`config.mk`:
```
export PLATFORM = asap7
export DESIGN_NAME = fb_scan_arbiter
export DESIGN_NICKNAME = d
export VERILOG_FILES = /design/src/rtl/fb_scan_arbiter.sv
export SDC_FILE = /design/constraint.sdc
export NUM_CORES = 1
export LEC_CHECK = 0
export BUFFER_PORTS_ARGS = -buffer_cell BUFx2_ASAP7_75t_R
export CAP_MARGIN = 20
export CORE_MARGIN = 2
export CORE_UTILIZATION = 59
export CORNER = WC
export DETAILED_ROUTE_END_ITERATION = 8
export PLACE_DENSITY = 0.86
export SYNTH_ARGS = -nofsm -noshare
export SYNTH_HDL_FRONTEND = slang
export SYNTH_SLANG_ARGS = --single-unit
```
`constraint.sdc`:
```
# times in ps, capacitances in fF
create_clock -name vga_clk -period 1720 [get_ports vga_clk]
set_input_delay 344 -clock vga_clk [delete_from_list [all_inputs] [get_ports vga_clk]]
set_output_delay 344 -clock vga_clk [all_outputs]
set_load 3 [all_outputs]
```
`src/rtl/fb_scan_arbiter.sv`:
```
// fb_scan_arbiter
// Shares one single-port RGB565 framebuffer RAM between VGA scan-out reads,
// renderer writes and a whole-buffer clear engine. Scan-out reads own every
// display slot (first pixel of each upscaled source pixel). Clear writes and
// renderer writes fill the remaining cycles. Syncs and the valid flag are
// delayed two cycles so they line up with the RAM read latency.
//
// state  | meaning
// IDLE   | hold register may drain; a latched clear waits for the hold to empty
// CLEAR  | every free cycle writes the clear colour and advances clr_addr
module fb_scan_arbiter #(
  parameter int FB_W       = 160,
  parameter int FB_H       = 120,
  parameter int SCALE_LOG2 = 2,
  parameter int ADDR_W     = 15
) (
  input  logic              vga_clk,
  input  logic              sys_rst_n,
  input  logic [9:0]        pix_x,
  input  logic [9:0]        pix_y,
  input  logic              valid_in,
  input  logic              hsync_in,
  input  logic              vsync_in,
  input  logic              wr_valid,
  output logic              wr_ready,
  input  logic [ADDR_W-1:0] wr_addr,
  input  logic [15:0]       wr_data,
  input  logic              clr_start,
  input  logic [15:0]       clr_color,
  output logic              clr_busy,
  output logic [ADDR_W-1:0] ram_addr,
  output logic              ram_we,
  output logic [15:0]       ram_wdata,
  input  logic [15:0]       ram_rdata,
  output logic [15:0]       pix_data,
  output logic              hsync_out,
  output logic              vsync_out,
  output logic              valid_out
);

  localparam int                NPIX      = FB_W * FB_H;
  localparam logic [ADDR_W-1:0] NPIX_A    = ADDR_W'(NPIX);
  localparam logic [ADDR_W-1:0] LAST_ADDR = ADDR_W'(NPIX - 1);
  localparam logic [ADDR_W-1:0] FB_W_A    = ADDR_W'(FB_W);

  typedef enum logic [0:0] {
    ST_IDLE  = 1'b0,
    ST_CLEAR = 1'b1
  } state_t;

  state_t state_q, state_d;

  // write hold register
  logic              hold_full;
  logic [ADDR_W-1:0] hold_addr;
  logic [15:0]       hold_data;

  // clear engine
  logic              clr_pend;
  logic [ADDR_W-1:0] clr_addr;
  logic [15:0]       clr_color_q;

  // scan pipeline
  logic              slot_d1;
  logic              valid_d1;
  logic              hsync_d1;
  logic              vsync_d1;
  logic [15:0]       word_reg;

  // per-cycle decisions from the arbiter
  logic              clr_step;
  logic              clr_enter;
  logic              hold_drain;

  logic              slot;
  logic [9:0]        src_x;
  logic [9:0]        src_y;
  logic [ADDR_W-1:0] slot_addr;
  logic              wr_fire;
  logic              wr_in_range;

  // A slot is the first display pixel of every upscaled source pixel; the
  // other pixels of the group reuse the word fetched in the slot.
  assign slot      = valid_in && (pix_x[SCALE_LOG2-1:0] == '0);
  assign src_x     = pix_x >> SCALE_LOG2;
  assign src_y     = pix_y >> SCALE_LOG2;
  assign slot_addr = ADDR_W'(src_y) * FB_W_A + ADDR_W'(src_x);

  // Writes are refused while the hold is occupied or a clear is pending or
  // running, so the clear never races a renderer write.
  assign wr_ready    = !hold_full && (state_q == ST_IDLE) && !clr_pend;
  assign wr_fire     = wr_valid && wr_ready;
  assign wr_in_range = (wr_addr < NPIX_A);

  // State register for the clear FSM.
  always_ff @(posedge vga_clk or negedge sys_rst_n) begin
    if (!sys_rst_n) begin
      state_q <= ST_IDLE;
    end else begin
      state_q <= state_d;
    end
  end

  // Arbitration and next state: slot read > clear write > hold write > idle.
  always_comb begin
    state_d    = state_q;
    ram_we     = 1'b0;
    ram_addr   = '0;
    ram_wdata  = '0;
    clr_step   = 1'b0;
    clr_enter  = 1'b0;
    hold_drain = 1'b0;

    if (slot) begin
      ram_addr = slot_addr;
    end else if (state_q == ST_CLEAR) begin
      ram_we    = 1'b1;
      ram_addr  = clr_addr;
      ram_wdata = clr_color_q;
      clr_step  = 1'b1;
      if (clr_addr == LAST_ADDR) begin
        state_d = ST_IDLE;
      end
    end else if (hold_full) begin
      ram_we     = 1'b1;
      ram_addr   = hold_addr;
      ram_wdata  = hold_data;
      hold_drain = 1'b1;
    end

    // A latched clear starts only once the hold has drained.
    if ((state_q == ST_IDLE) && clr_pend && !hold_full) begin
      state_d   = ST_CLEAR;
      clr_enter = 1'b1;
    end
  end

  // Hold register: filled on accept, emptied when its write reaches the RAM.
  // Out-of-range addresses complete the handshake but never fill the hold.
  always_ff @(posedge vga_clk or negedge sys_rst_n) begin
    if (!sys_rst_n) begin
      hold_full <= 1'b0;
      hold_addr <= '0;
      hold_data <= '0;
    end else begin
      if (hold_drain) begin
        hold_full <= 1'b0;
      end
      if (wr_fire && wr_in_range) begin
        hold_full <= 1'b1;
        hold_addr <= wr_addr;
        hold_data <= wr_data;
      end
    end
  end

  // Clear engine bookkeeping: latch request, walk addresses, drop busy after
  // the final address has been written.
  always_ff @(posedge vga_clk or negedge sys_rst_n) begin
    if (!sys_rst_n) begin
      clr_pend    <= 1'b0;
      clr_busy    <= 1'b0;
      clr_addr    <= '0;
      clr_color_q <= '0;
    end else begin
      if (clr_start && !clr_busy) begin
        clr_pend    <= 1'b1;
        clr_busy    <= 1'b1;
        clr_color_q <= clr_color;
      end
      if (clr_enter) begin
        clr_pend <= 1'b0;
        clr_addr <= '0;
      end
      if (clr_step) begin
        clr_addr <= clr_addr + 1'b1;
        if (clr_addr == LAST_ADDR) begin
          clr_busy <= 1'b0;
        end
      end
    end
  end

  // Scan-out pipeline: RAM data arrives one cycle after the slot, the pixel
  // register adds the second cycle; syncs and valid follow the same delay.
  always_ff @(posedge vga_clk or negedge sys_rst_n) begin
    if (!sys_rst_n) begin
      slot_d1   <= 1'b0;
      valid_d1  <= 1'b0;
      hsync_d1  <= 1'b1;
      vsync_d1  <= 1'b1;
      word_reg  <= '0;
      pix_data  <= '0;
      hsync_out <= 1'b1;
      vsync_out <= 1'b1;
      valid_out <= 1'b0;
    end else begin
      slot_d1   <= slot;
      valid_d1  <= valid_in;
      hsync_d1  <= hsync_in;
      vsync_d1  <= vsync_in;
      hsync_out <= hsync_d1;
      vsync_out <= vsync_d1;
      valid_out <= valid_d1;
      if (slot_d1) begin
        word_reg <= ram_rdata;
      end
      if (valid_d1) begin
        pix_data <= slot_d1 ? ram_rdata : word_reg;
      end else begin
        pix_data <= '0;
      end
    end
  end

endmodule
```
==> parameters.txt, run 1 <==
Parameter                              Value

Timing
  Final period demand of the worst path ... 1239 ps
  Number of max-slew violations in the final report ... 0
  Transition time at the pin with the least slew margin ... 266.5 ps
  RSZ-0062 raised after global routing ... no
  Final setup violating endpoints ... 0
  Maximum clock frequency ... 807.1 MHz
  Worst slew margin relative to its limit ... 16.73%
  Count of endpoints failing hold in the final timing report ... 0
  Aggregate negative setup slack ... 0 ps
  Final Cycle Share ... 72.03%
  Maximum clock skew at final layout ... 6.522 ps

Drt
  Total Routed Length ... 1.640 mm
  Detailed Routing Iterations Pass 1 ... 4
  First DRT Iteration DRCs ... 197
  Count of antenna-violating nets left after detailed routing ... 0
  WL/cell ... 1.950 um
  DRC violation count after routing ... 0
  Detailed-route vias per instance ... 6.706
  Via count of the routed design ... 5640

Clock tree
  Post-CTS Setup Inserts ... 0
  Number of levels in the clock H-tree ... 3
  Clock edge transition at the registers on the reported setup and hold paths ... 47 ps
  Number of instances resized during post-cts repair ... 0
  TritonCTS clock tree ... built
  Maximum clock path buffer count ... 2
  Clock network latency to the later pin of the worst-skew pair ... 95 ps
  Total of hold buffers inserted after clock tree synthesis ... 0
  Clock sinks ... 105
  Number of buffers inserted during clock tree synthesis ... 9
  Cell at the root of the clock tree ... BUFx4_ASAP7_75t_R

Synth
  Most common cell in the synthesized netlist ... DFFASRHQNx1_ASAP7_75t_R
  Syn Std Cell Area ... 79.16 um2
  Synth Register Bits ... 105
  Share of the synthesized area in the top cell type ... 50.29%
  Commonest cells post-synth ... 105 x DFFASRHQNx1_ASAP7_75t_R, 66 x OA21x2_ASAP7_75t_R, 57 x NAND2x1_ASAP7_75t_R, 53 x INVx1_ASAP7_75t_R, 40 x AO21x1_ASAP7_75t_R
  Count of cell types in the netlist ... 30
  Proportion of register bits with asynchronous set or reset after synthesis ... 100.0%
  Yosys top cell by area ... DFFASRHQNx1_ASAP7_75t_R
  Top cells by area in the synthesized netlist ... DFFASRHQNx1_ASAP7_75t_R 50%, OA21x2_ASAP7_75t_R 8.5%, NAND2x1_ASAP7_75t_R 6.3%
  Ys flop type ... DFFASRHQNx1_ASAP7_75t_R
  Total number of yosys warnings ... 1
  Gate count of the mapped netlist ... 527
  Synth Area per Inst ... 0.1502 um2
  Sequential element share of the synthesized area ... 50.29%

Critical path
  Maximum fanout encountered on the critical timing path ... 9
  Top delay family on crit path ... simple AND/OR/NAND/NOR gates
  Standard cell with the maximum stage delay on the critical path ... MAJx2_ASAP7_75t_R
  Crit path buf inv count ... 3
  Setup Crit Path Kind ... in2out
  Arrival time of the worst setup path ... 895 ps
  Setup crit end kind ... output pin
  Worst Path Required ... 1376 ps
  Ordered list of cells on the worst path ... BUFx2 -> AND2x2 -> FAx1 -> INVx1 -> MAJx2 -> OR3x1 -> AO32x1 -> XNOR2x2 -> AND4x1 -> XNOR2x2 -> AO21x1 -> BUFx2
  Largest incremental delay on the critical path ... 56 ps
  Kind of start point of the critical path ... primary input

Pwr
  Max IR drop VDD ... 0.4611 mV
  P_leak ... 0.9607 uW
  Power per cell area ... 1254 nW/um2
  Final total power ... 120.3 uW

Place
  Standard cell area after detailed placement ... 94.20 um2
  HPWL after detailed placement ... 1.280 mm
  Placer's final routability congestion estimate ... 0.5758
  Port Buffer Count ... 140

GRT
  Global-route wire length before repair ... 2.655 mm
  GRT Residual Overflow ... 0
  Vias in the first global route ... 5314
  Largest net degree at the start of global routing ... 72
  Total Routing Usage GR ... 8.215%

Floorplanning
  Die Height ... 15.58 um
  Overall die width ... 15.58 um
  Placeable core region ... 130.4 um2
  Overall die area ... 242.8 um2
  Starting utilization of the core area ... 60.69%
  Standard-cell rows ... 42
  Io pins ... 143

Finish
  Share of cells above drive strength 1 ... 38.31%
  Fill count ... 635
  P&R area growth vs syn ... 21.22%
  Antenna cells ... 0
  Total Nets Final ... 845
  Design area ... 95.95 um2
  Share of the core filled with cells in the final layout ... 73.56%

Run status
  Run status ... complete, no violations

Run
  Max-cap violation count ... 0

Min path
  Type of the most critical hold path ... reg2reg
-- cell usage in the layout, fill, tap and decap left out, drive strengths merged, types with 11 or more instances in the layout --
master,instances
TIEHI,105
OAI22,19
XNOR2,11
OR3,21
BUF,157
OA21,66
INV,57
AO21,40
NAND2,57
OAI21,15
AND2,25
DFFASRHQN,105
NOR2,22
-- area by class of cell --
class | count | area, um2 | share of cell area (%)
Timing Repair Buffer | 146 | 10.67 | 11.12
Clock buffer | 11 | 1.064 | 1.109
Tie cell | 105 | 4.593 | 4.787
Sequential cell | 105 | 39.80 | 41.48
Inverter | 53 | 2.318 | 2.416
Clock inverter | 5 | 0.6853 | 0.7142
Multi-Input combinational cell | 332 | 34.37 | 35.82
Tap cell | 84 | 2.449 | 2.553
-- metrics by stage --
step | setup WS (ps) | std cells | hold WS [ps]
after global placement | 490.2 | 825 | 68.83
after CTS | 482.2 | 841 | 67.78
after detailed placement | 483.4 | 825 | 68.90
after global routing | 460.0 | 841 | 70.00
final | 481.0 | 841 | 67.03
after floorplan | 529.6 | 631 | 67.23
-- path summary, 6_finish.rpt --
check / from / endpoint / slack [ps] / depth (start not counted)
max in group asynchronous: sys_rst_n / hsync_d1 / 1141 / 2
min reg2reg: hsync_d1 / hsync_out / 67 / 1
min: hsync_d1 / hsync_out / 67 / 1
min in group asynchronous: sys_rst_n / pix_data[13] / 282 / 1
max reg2reg: state_q / hold_data[2] / 1103 / 5
max: pix_y[4] / ram_addr[14] / 481 / 12
-- cells by family (layout without fill, tap and decap cells) --
family          after synthesis  in the layout  synth area share [%]
other cells                   1            105               0.05526
fa+ha+maj                     6              6                 1.271
compound gates              165            165                 22.82
xor+xnor                     14             14                 2.837
buf+inv                      89            215                 6.263
simple gates                147            147                 16.47
flops                       105            105                 50.29
-- where the power goes --
part           leakage, uW  switching [uW]  internal, uW
Combinational        0.654            16.9          17.7
Clock               0.0246            18.5          9.73
Sequential           0.282            4.16          52.4
-- routing by layer --
metal	wire length (um)	GRT usage [%]
M2	547	17.99
M3	787	16.07
M4	213	3.228
M5	90	3.085
M6	0	0
M7	0	0
(Power assumes the default switching activity.)
==> run 2, diff against run 1 <==
CORE_UTILIZATION = 50   (was 59)
PLACE_DENSITY = 0.78   (was 0.86)
clock period = 1086 ps   (was 1720 ps; I/O delays follow)
==> run 2 against run 1 <==
Net effect:
- count of clock-buffer cells in the layout rose by 2
- largest power group unchanged
- sequential share of layout area fell by 0.12 points
- combinational power rose by 57%
==> parameters.txt, run 2 (same netlist as run 1, synthesis figures left out) <==
Parameter                              Value

GRT
  Global-route wire length before repair ... 2.657 mm
  Vias in the first global route ... 5172
  Total Routing Usage GR ... 7.333%
  GRT Residual Overflow ... 0
  Largest net degree at the start of global routing ... 68

Drt
  Via count of the routed design ... 5568
  Total Routed Length ... 1.676 mm
  First DRT Iteration DRCs ... 230
  DRC violation count after routing ... 0
  Detailed Routing Iterations Pass 1 ... 4
  Count of antenna-violating nets left after detailed routing ... 0
  Detailed-route vias per instance ... 6.551
  WL/cell ... 1.972 um

Clock tree
  Clock network latency to the later pin of the worst-skew pair ... 96 ps
  Number of levels in the clock H-tree ... 3
  Number of instances resized during post-cts repair ... 0
  Number of buffers inserted during clock tree synthesis ... 9
  Total of hold buffers inserted after clock tree synthesis ... 0
  Post-CTS Setup Inserts ... 0
  TritonCTS clock tree ... built
  Cell at the root of the clock tree ... BUFx4_ASAP7_75t_R
  Clock edge transition at the registers on the reported setup and hold paths ... 44 ps
  Clock sinks ... 105
  Maximum clock path buffer count ... 2

Timing
  Final period demand of the worst path ... 986.7 ps
  Post-route setup slack ... 99.27 ps
  Transition time at the pin with the least slew margin ... 263.8 ps
  RSZ-0062 raised after global routing ... no
  Final setup violating endpoints ... 0
  Maximum clock skew at final layout ... 7.283 ps
  Worst Hold Slack ... 67.36 ps
  Number of max-slew violations in the final report ... 0
  Count of endpoints failing hold in the final timing report ... 0
  Maximum clock frequency ... 1013 MHz
  Final Cycle Share ... 90.86%
  Aggregate negative setup slack ... 0 ps
  Worst slew margin relative to its limit ... 17.57%

Finish
  Final non-filler cell total ... 850
  Antenna cells ... 0
  Total Nets Final ... 846
  Most common cell after layout, fill and taps aside ... BUFx2_ASAP7_75t_R
  Share of cells above drive strength 1 ... 38.39%
  Commonest non-fill, non-tap cells in the layout ... 147 x BUFx2_ASAP7_75t_R, 105 x DFFASRHQNx1_ASAP7_75t_R, 105 x TIEHIx1_ASAP7_75t_R
  P&R area growth vs syn ... 21.57%

Floorplanning
  Die Height ... 16.58 um
  Io pins ... 143
  Starting utilization of the core area ... 50.87%
  Overall die width ... 16.58 um
  Standard-cell rows ... 46
  Placeable core region ... 155.6 um2
  Overall die area ... 275.0 um2

Critical path
  Setup crit end kind ... output pin
  Worst Reg2Reg Path Length in Cells ... 7
  Worst Path Required ... 869 ps
  Setup Crit Path Kind ... in2out
  Arrival time of the worst setup path ... 770 ps
  Kind of start point of the critical path ... primary input
  Maximum fanout encountered on the critical timing path ... 9

Pwr
  Max IR drop VDD ... 0.7809 mV
  Power per cell area ... 2005 nW/um2
  P_leak ... 0.9669 uW

Run
  Max-cap violation count ... 0

Min path
  Type of the most critical hold path ... reg2reg
  Hold Crit Depth ... 1

Place
  HPWL after detailed placement ... 1.314 mm
  Placed cell count ... 834
  Pre-CTS WS ... 101.2 ps
  Port Buffer Count ... 140
  Placer's final routability congestion estimate ... 0.5666

Run status
  Run status ... complete, no violations
[run 2: changes by cell type in the layout (fill, tap and decap cells not counted)]
cell | before | now
BUFx3_ASAP7_75t_R | 0 | 1
BUFx8_ASAP7_75t_R | 0 | 2
CKINVDCx5p33_ASAP7_75t_R | 1 | 0
INVx3_ASAP7_75t_R | 2 | 0
INVx4_ASAP7_75t_R | 0 | 2
INVx5_ASAP7_75t_R | 1 | 0
[run 2: layout make-up]
cell class	count	area (um2)
sequential	105	39.80
inverter	53	2.318
timing repair buffer	147	10.76
fill	794	59.37
tie	105	4.593
clock inverter	3	0.2916
tap	92	2.683
clock buffer	13	1.414
multi-input combinational	332	34.37
[run 2: report_power, final]
| part | switching (uW) | total, uW | internal (uW) | leakage [uW] |
|---|---|---|---|---|
| Clock | 28.5 | 47.8 | 19.3 | 0.0283 |
| Combinational | 26.7 | 55.3 | 28.0 | 0.656 |
| Sequential | 6.51 | 89.8 | 83.1 | 0.282 |
[run 2: final timing paths]
path,from,end,slack [ps]
setup / recovery,pix_y[4],ram_addr[14],99
hold / removal,vsync_d1,vsync_out,67
setup reg to reg,clr_addr[2],clr_addr[14],499
hold reg to reg,vsync_d1,vsync_out,67
max in group asynchronous,sys_rst_n,pix_data[13],675
min in group asynchronous,sys_rst_n,hold_data[1],158
[run 2: worst max-delay path: stages]
cell	delay (ps)
BUFx2_ASAP7_75t_R	41
AND2x2_ASAP7_75t_R	44
FAx1_ASAP7_75t_R	44
INVx1_ASAP7_75t_R	44
MAJx2_ASAP7_75t_R	56
OR3x1_ASAP7_75t_R	50
AO32x1_ASAP7_75t_R	51
XNOR2x2_ASAP7_75t_R	50
AND4x1_ASAP7_75t_R	46
XNOR2x2_ASAP7_75t_R	55
AO21x1_ASAP7_75t_R	31
BUFx2_ASAP7_75t_R	37
[run 2: stage by stage]
step	utilization, %	instance area [um2]	total power, uW
floorplan	-	83.70	131.4
CTS	61.84	96.23	194.0
detailed placement	60.75	94.52	147.4
global route	61.84	96.23	199.9
global placement	60.75	94.52	146.4
finish	61.84	96.23	193.0
[run 2: routing by layer]
metal	share of wire [%]	GRT usage [%]	vias up	wire [um]
M2	35	15.52	3009	589
M1	-	-	2101	-
M6	0	0	0	0
M7	0	0	-	0
M4	12	2.821	82	194
M3	47	14.07	376	786
M5	6.3	3.605	0	106
==> run 3, diff against run 2 <==
CORE_MARGIN = 1.5   (was 2)
CTS_CLUSTER_SIZE = 30   (was unset)
PLACE_DENSITY = 0.79   (was 0.78)
==> run 3 against run 2 <==
Net effect:
- via count is 2.0% higher
- first-iteration DRC count is 11% lower
- critical path depth stayed put
- cell count is 0.12% lower
- power is 0.94% lower
- non-clock buffer count is 1 lower
- global-route usage is 0.45 points higher
- sequential power hardly changed
- wire length is 6.0% lower
- worst setup slack better by 1.1 ps
- critical endpoint unchanged
- highest routed layer unchanged
==> parameters.txt, run 3 (same netlist as run 1, synthesis figures left out) <==
Parameter                              Value

Critical path
  Maximum fanout encountered on the critical timing path ... 9
  Standard cell with the maximum stage delay on the critical path ... MAJx2_ASAP7_75t_R
  Setup slack of the worst register-to-register path ... 363 ps
  Setup crit end kind ... output pin
  Setup Crit Path Kind ... in2out
  Worst Reg2Reg Path Length in Cells ... 6
  Worst Path Required ... 869 ps
  Crit path buf inv count ... 3
  Number of cells on the critical path ... 12
  Ordered list of cells on the worst path ... BUFx2 -> AND2x2 -> FAx1 -> INVx1 -> MAJx2 -> OR3x1 -> AO32x1 -> XNOR2x2 -> AND4x1 -> XNOR2x2 -> AO21x1 -> BUFx2
  Kind of start point of the critical path ... primary input
  Top delay family on crit path ... simple AND/OR/NAND/NOR gates
  Arrival time of the worst setup path ... 768 ps
  Largest incremental delay on the critical path ... 56 ps

GRT
  GRT Residual Overflow ... 0
  Total Routing Usage GR ... 7.782%
  Largest net degree at the start of global routing ... 68
  Vias in the first global route ... 5188
  Global-route wire length before repair ... 2.502 mm

Finish
  P&R area growth vs syn ... 21.64%
  Final non-filler cell total ... 849
  Commonest non-fill, non-tap cells in the layout ... 145 x BUFx2_ASAP7_75t_R, 105 x DFFASRHQNx1_ASAP7_75t_R, 105 x TIEHIx1_ASAP7_75t_R
  Most common cell after layout, fill and taps aside ... BUFx2_ASAP7_75t_R
  Total Nets Final ... 845
  Antenna cells ... 0
  Share of cells above drive strength 1 ... 38.31%

Drt
  Count of antenna-violating nets left after detailed routing ... 0
  WL/cell ... 1.855 um
  Total Routed Length ... 1.575 mm
  First DRT Iteration DRCs ... 205
  Detailed-route vias per instance ... 6.693
  DRC violation count after routing ... 0
  Detailed Routing Iterations Pass 1 ... 4
  Via count of the routed design ... 5682

Clock tree
  TritonCTS clock tree ... built
  Total of hold buffers inserted after clock tree synthesis ... 0
  Number of instances resized during post-cts repair ... 0
  Clock edge transition at the registers on the reported setup and hold paths ... 45 ps
  Number of buffers inserted during clock tree synthesis ... 9
  Maximum clock path buffer count ... 2
  Clock sinks ... 105
  Post-CTS Setup Inserts ... 0
  Clock network latency to the later pin of the worst-skew pair ... 96 ps
  Number of levels in the clock H-tree ... 3
  Cell at the root of the clock tree ... BUFx4_ASAP7_75t_R

Timing
  Worst slew margin relative to its limit ... 19.60%
  Final setup violating endpoints ... 0
  RSZ-0062 raised after global routing ... no
  Final Cycle Share ... 90.76%
  Count of endpoints failing hold in the final timing report ... 0
  Transition time at the pin with the least slew margin ... 257.3 ps
  Maximum clock frequency ... 1015 MHz
  Final period demand of the worst path ... 985.6 ps
  Maximum clock skew at final layout ... 6.478 ps
  Post-route setup slack ... 100.4 ps
  Number of max-slew violations in the final report ... 0
  Aggregate negative setup slack ... 0 ps

Place
  Placer's final routability congestion estimate ... 0.5646
  HPWL after detailed placement ... 1.212 mm
  Port Buffer Count ... 140
  Placed cell count ... 833
  Pre-CTS WS ... 106.0 ps

Run
  Max-cap violation count ... 0

Run status
  Run status ... complete, no violations

Floorplanning
  Overall die area ... 242.8 um2
  Overall die width ... 15.58 um
  Starting utilization of the core area ... 50.87%
  Io pins ... 143
  Placeable core region ... 155.6 um2
  Die Height ... 15.58 um
  Standard-cell rows ... 46

Min path
  Type of the most critical hold path ... reg2reg
  Hold Crit Depth ... 1

Pwr
  Power per cell area ... 1985 nW/um2
  Max IR drop VDD ... 0.7614 mV
  P_leak ... 0.9635 uW
## run 3: power by group
part | switching (uW) | internal [uW] | leakage, uW
clock | 29.1 | 17.0 | 0.0266
sequential | 6.45 | 83.0 | 0.282
combinational | 26.6 | 27.9 | 0.655
## run 3: worst reg2reg max path, delay by kind of cell (launching register included)
kind / cells / stage delay [ps]
compound gates: 3 / 170
buf+inv: 2 / 233
flops: 1 / 157
simple gates: 1 / 135
## run 3: worst paths after layout
path | start | end
max reg2reg | state_q | clr_addr[12]
min | hsync_d1 | hsync_out
min in group asynchronous | sys_rst_n | hold_data[4]
min reg2reg | hsync_d1 | hsync_out
max | pix_y[4] | ram_addr[14]
max in group asynchronous | sys_rst_n | word_reg[11]
## run 3: metal layers
metal  track usage (%)  wire length [um]
M2               16.84               545
M3               15.55               757
M4               2.373               180
M5               3.370                92
M6                   0                 0
M7                   0                 0
## run 3: through the flow
| step | util, % | instance area, um2 | total power (uW) | hold slack [ps] |
|---|---|---|---|---|
| 3_5_place_dp | 60.70 | 94.45 | 147.1 | 68.66 |
| 6_report | 61.88 | 96.29 | 191.1 | 66.92 |
| 2_1_floorplan | - | 83.70 | 131.4 | 67.23 |
| 4_1_cts | 61.88 | 96.29 | 192.1 | 67.67 |
| 5_1_grt | 61.88 | 96.29 | 198.0 | 69.58 |
| 3_3_place_gp | 60.70 | 94.45 | 146.2 | 68.30 |
## run 3: area by class of cell
type / count / area, um2
timing repair buffer: 146 / 10.69
sequential: 105 / 39.80
tap: 92 / 2.683
tie: 105 / 4.593
clock inverter: 5 / 0.6707
fill: 793 / 59.31
multi-input combinational: 332 / 34.37
inverter: 53 / 2.318
clock buffer: 11 / 1.166
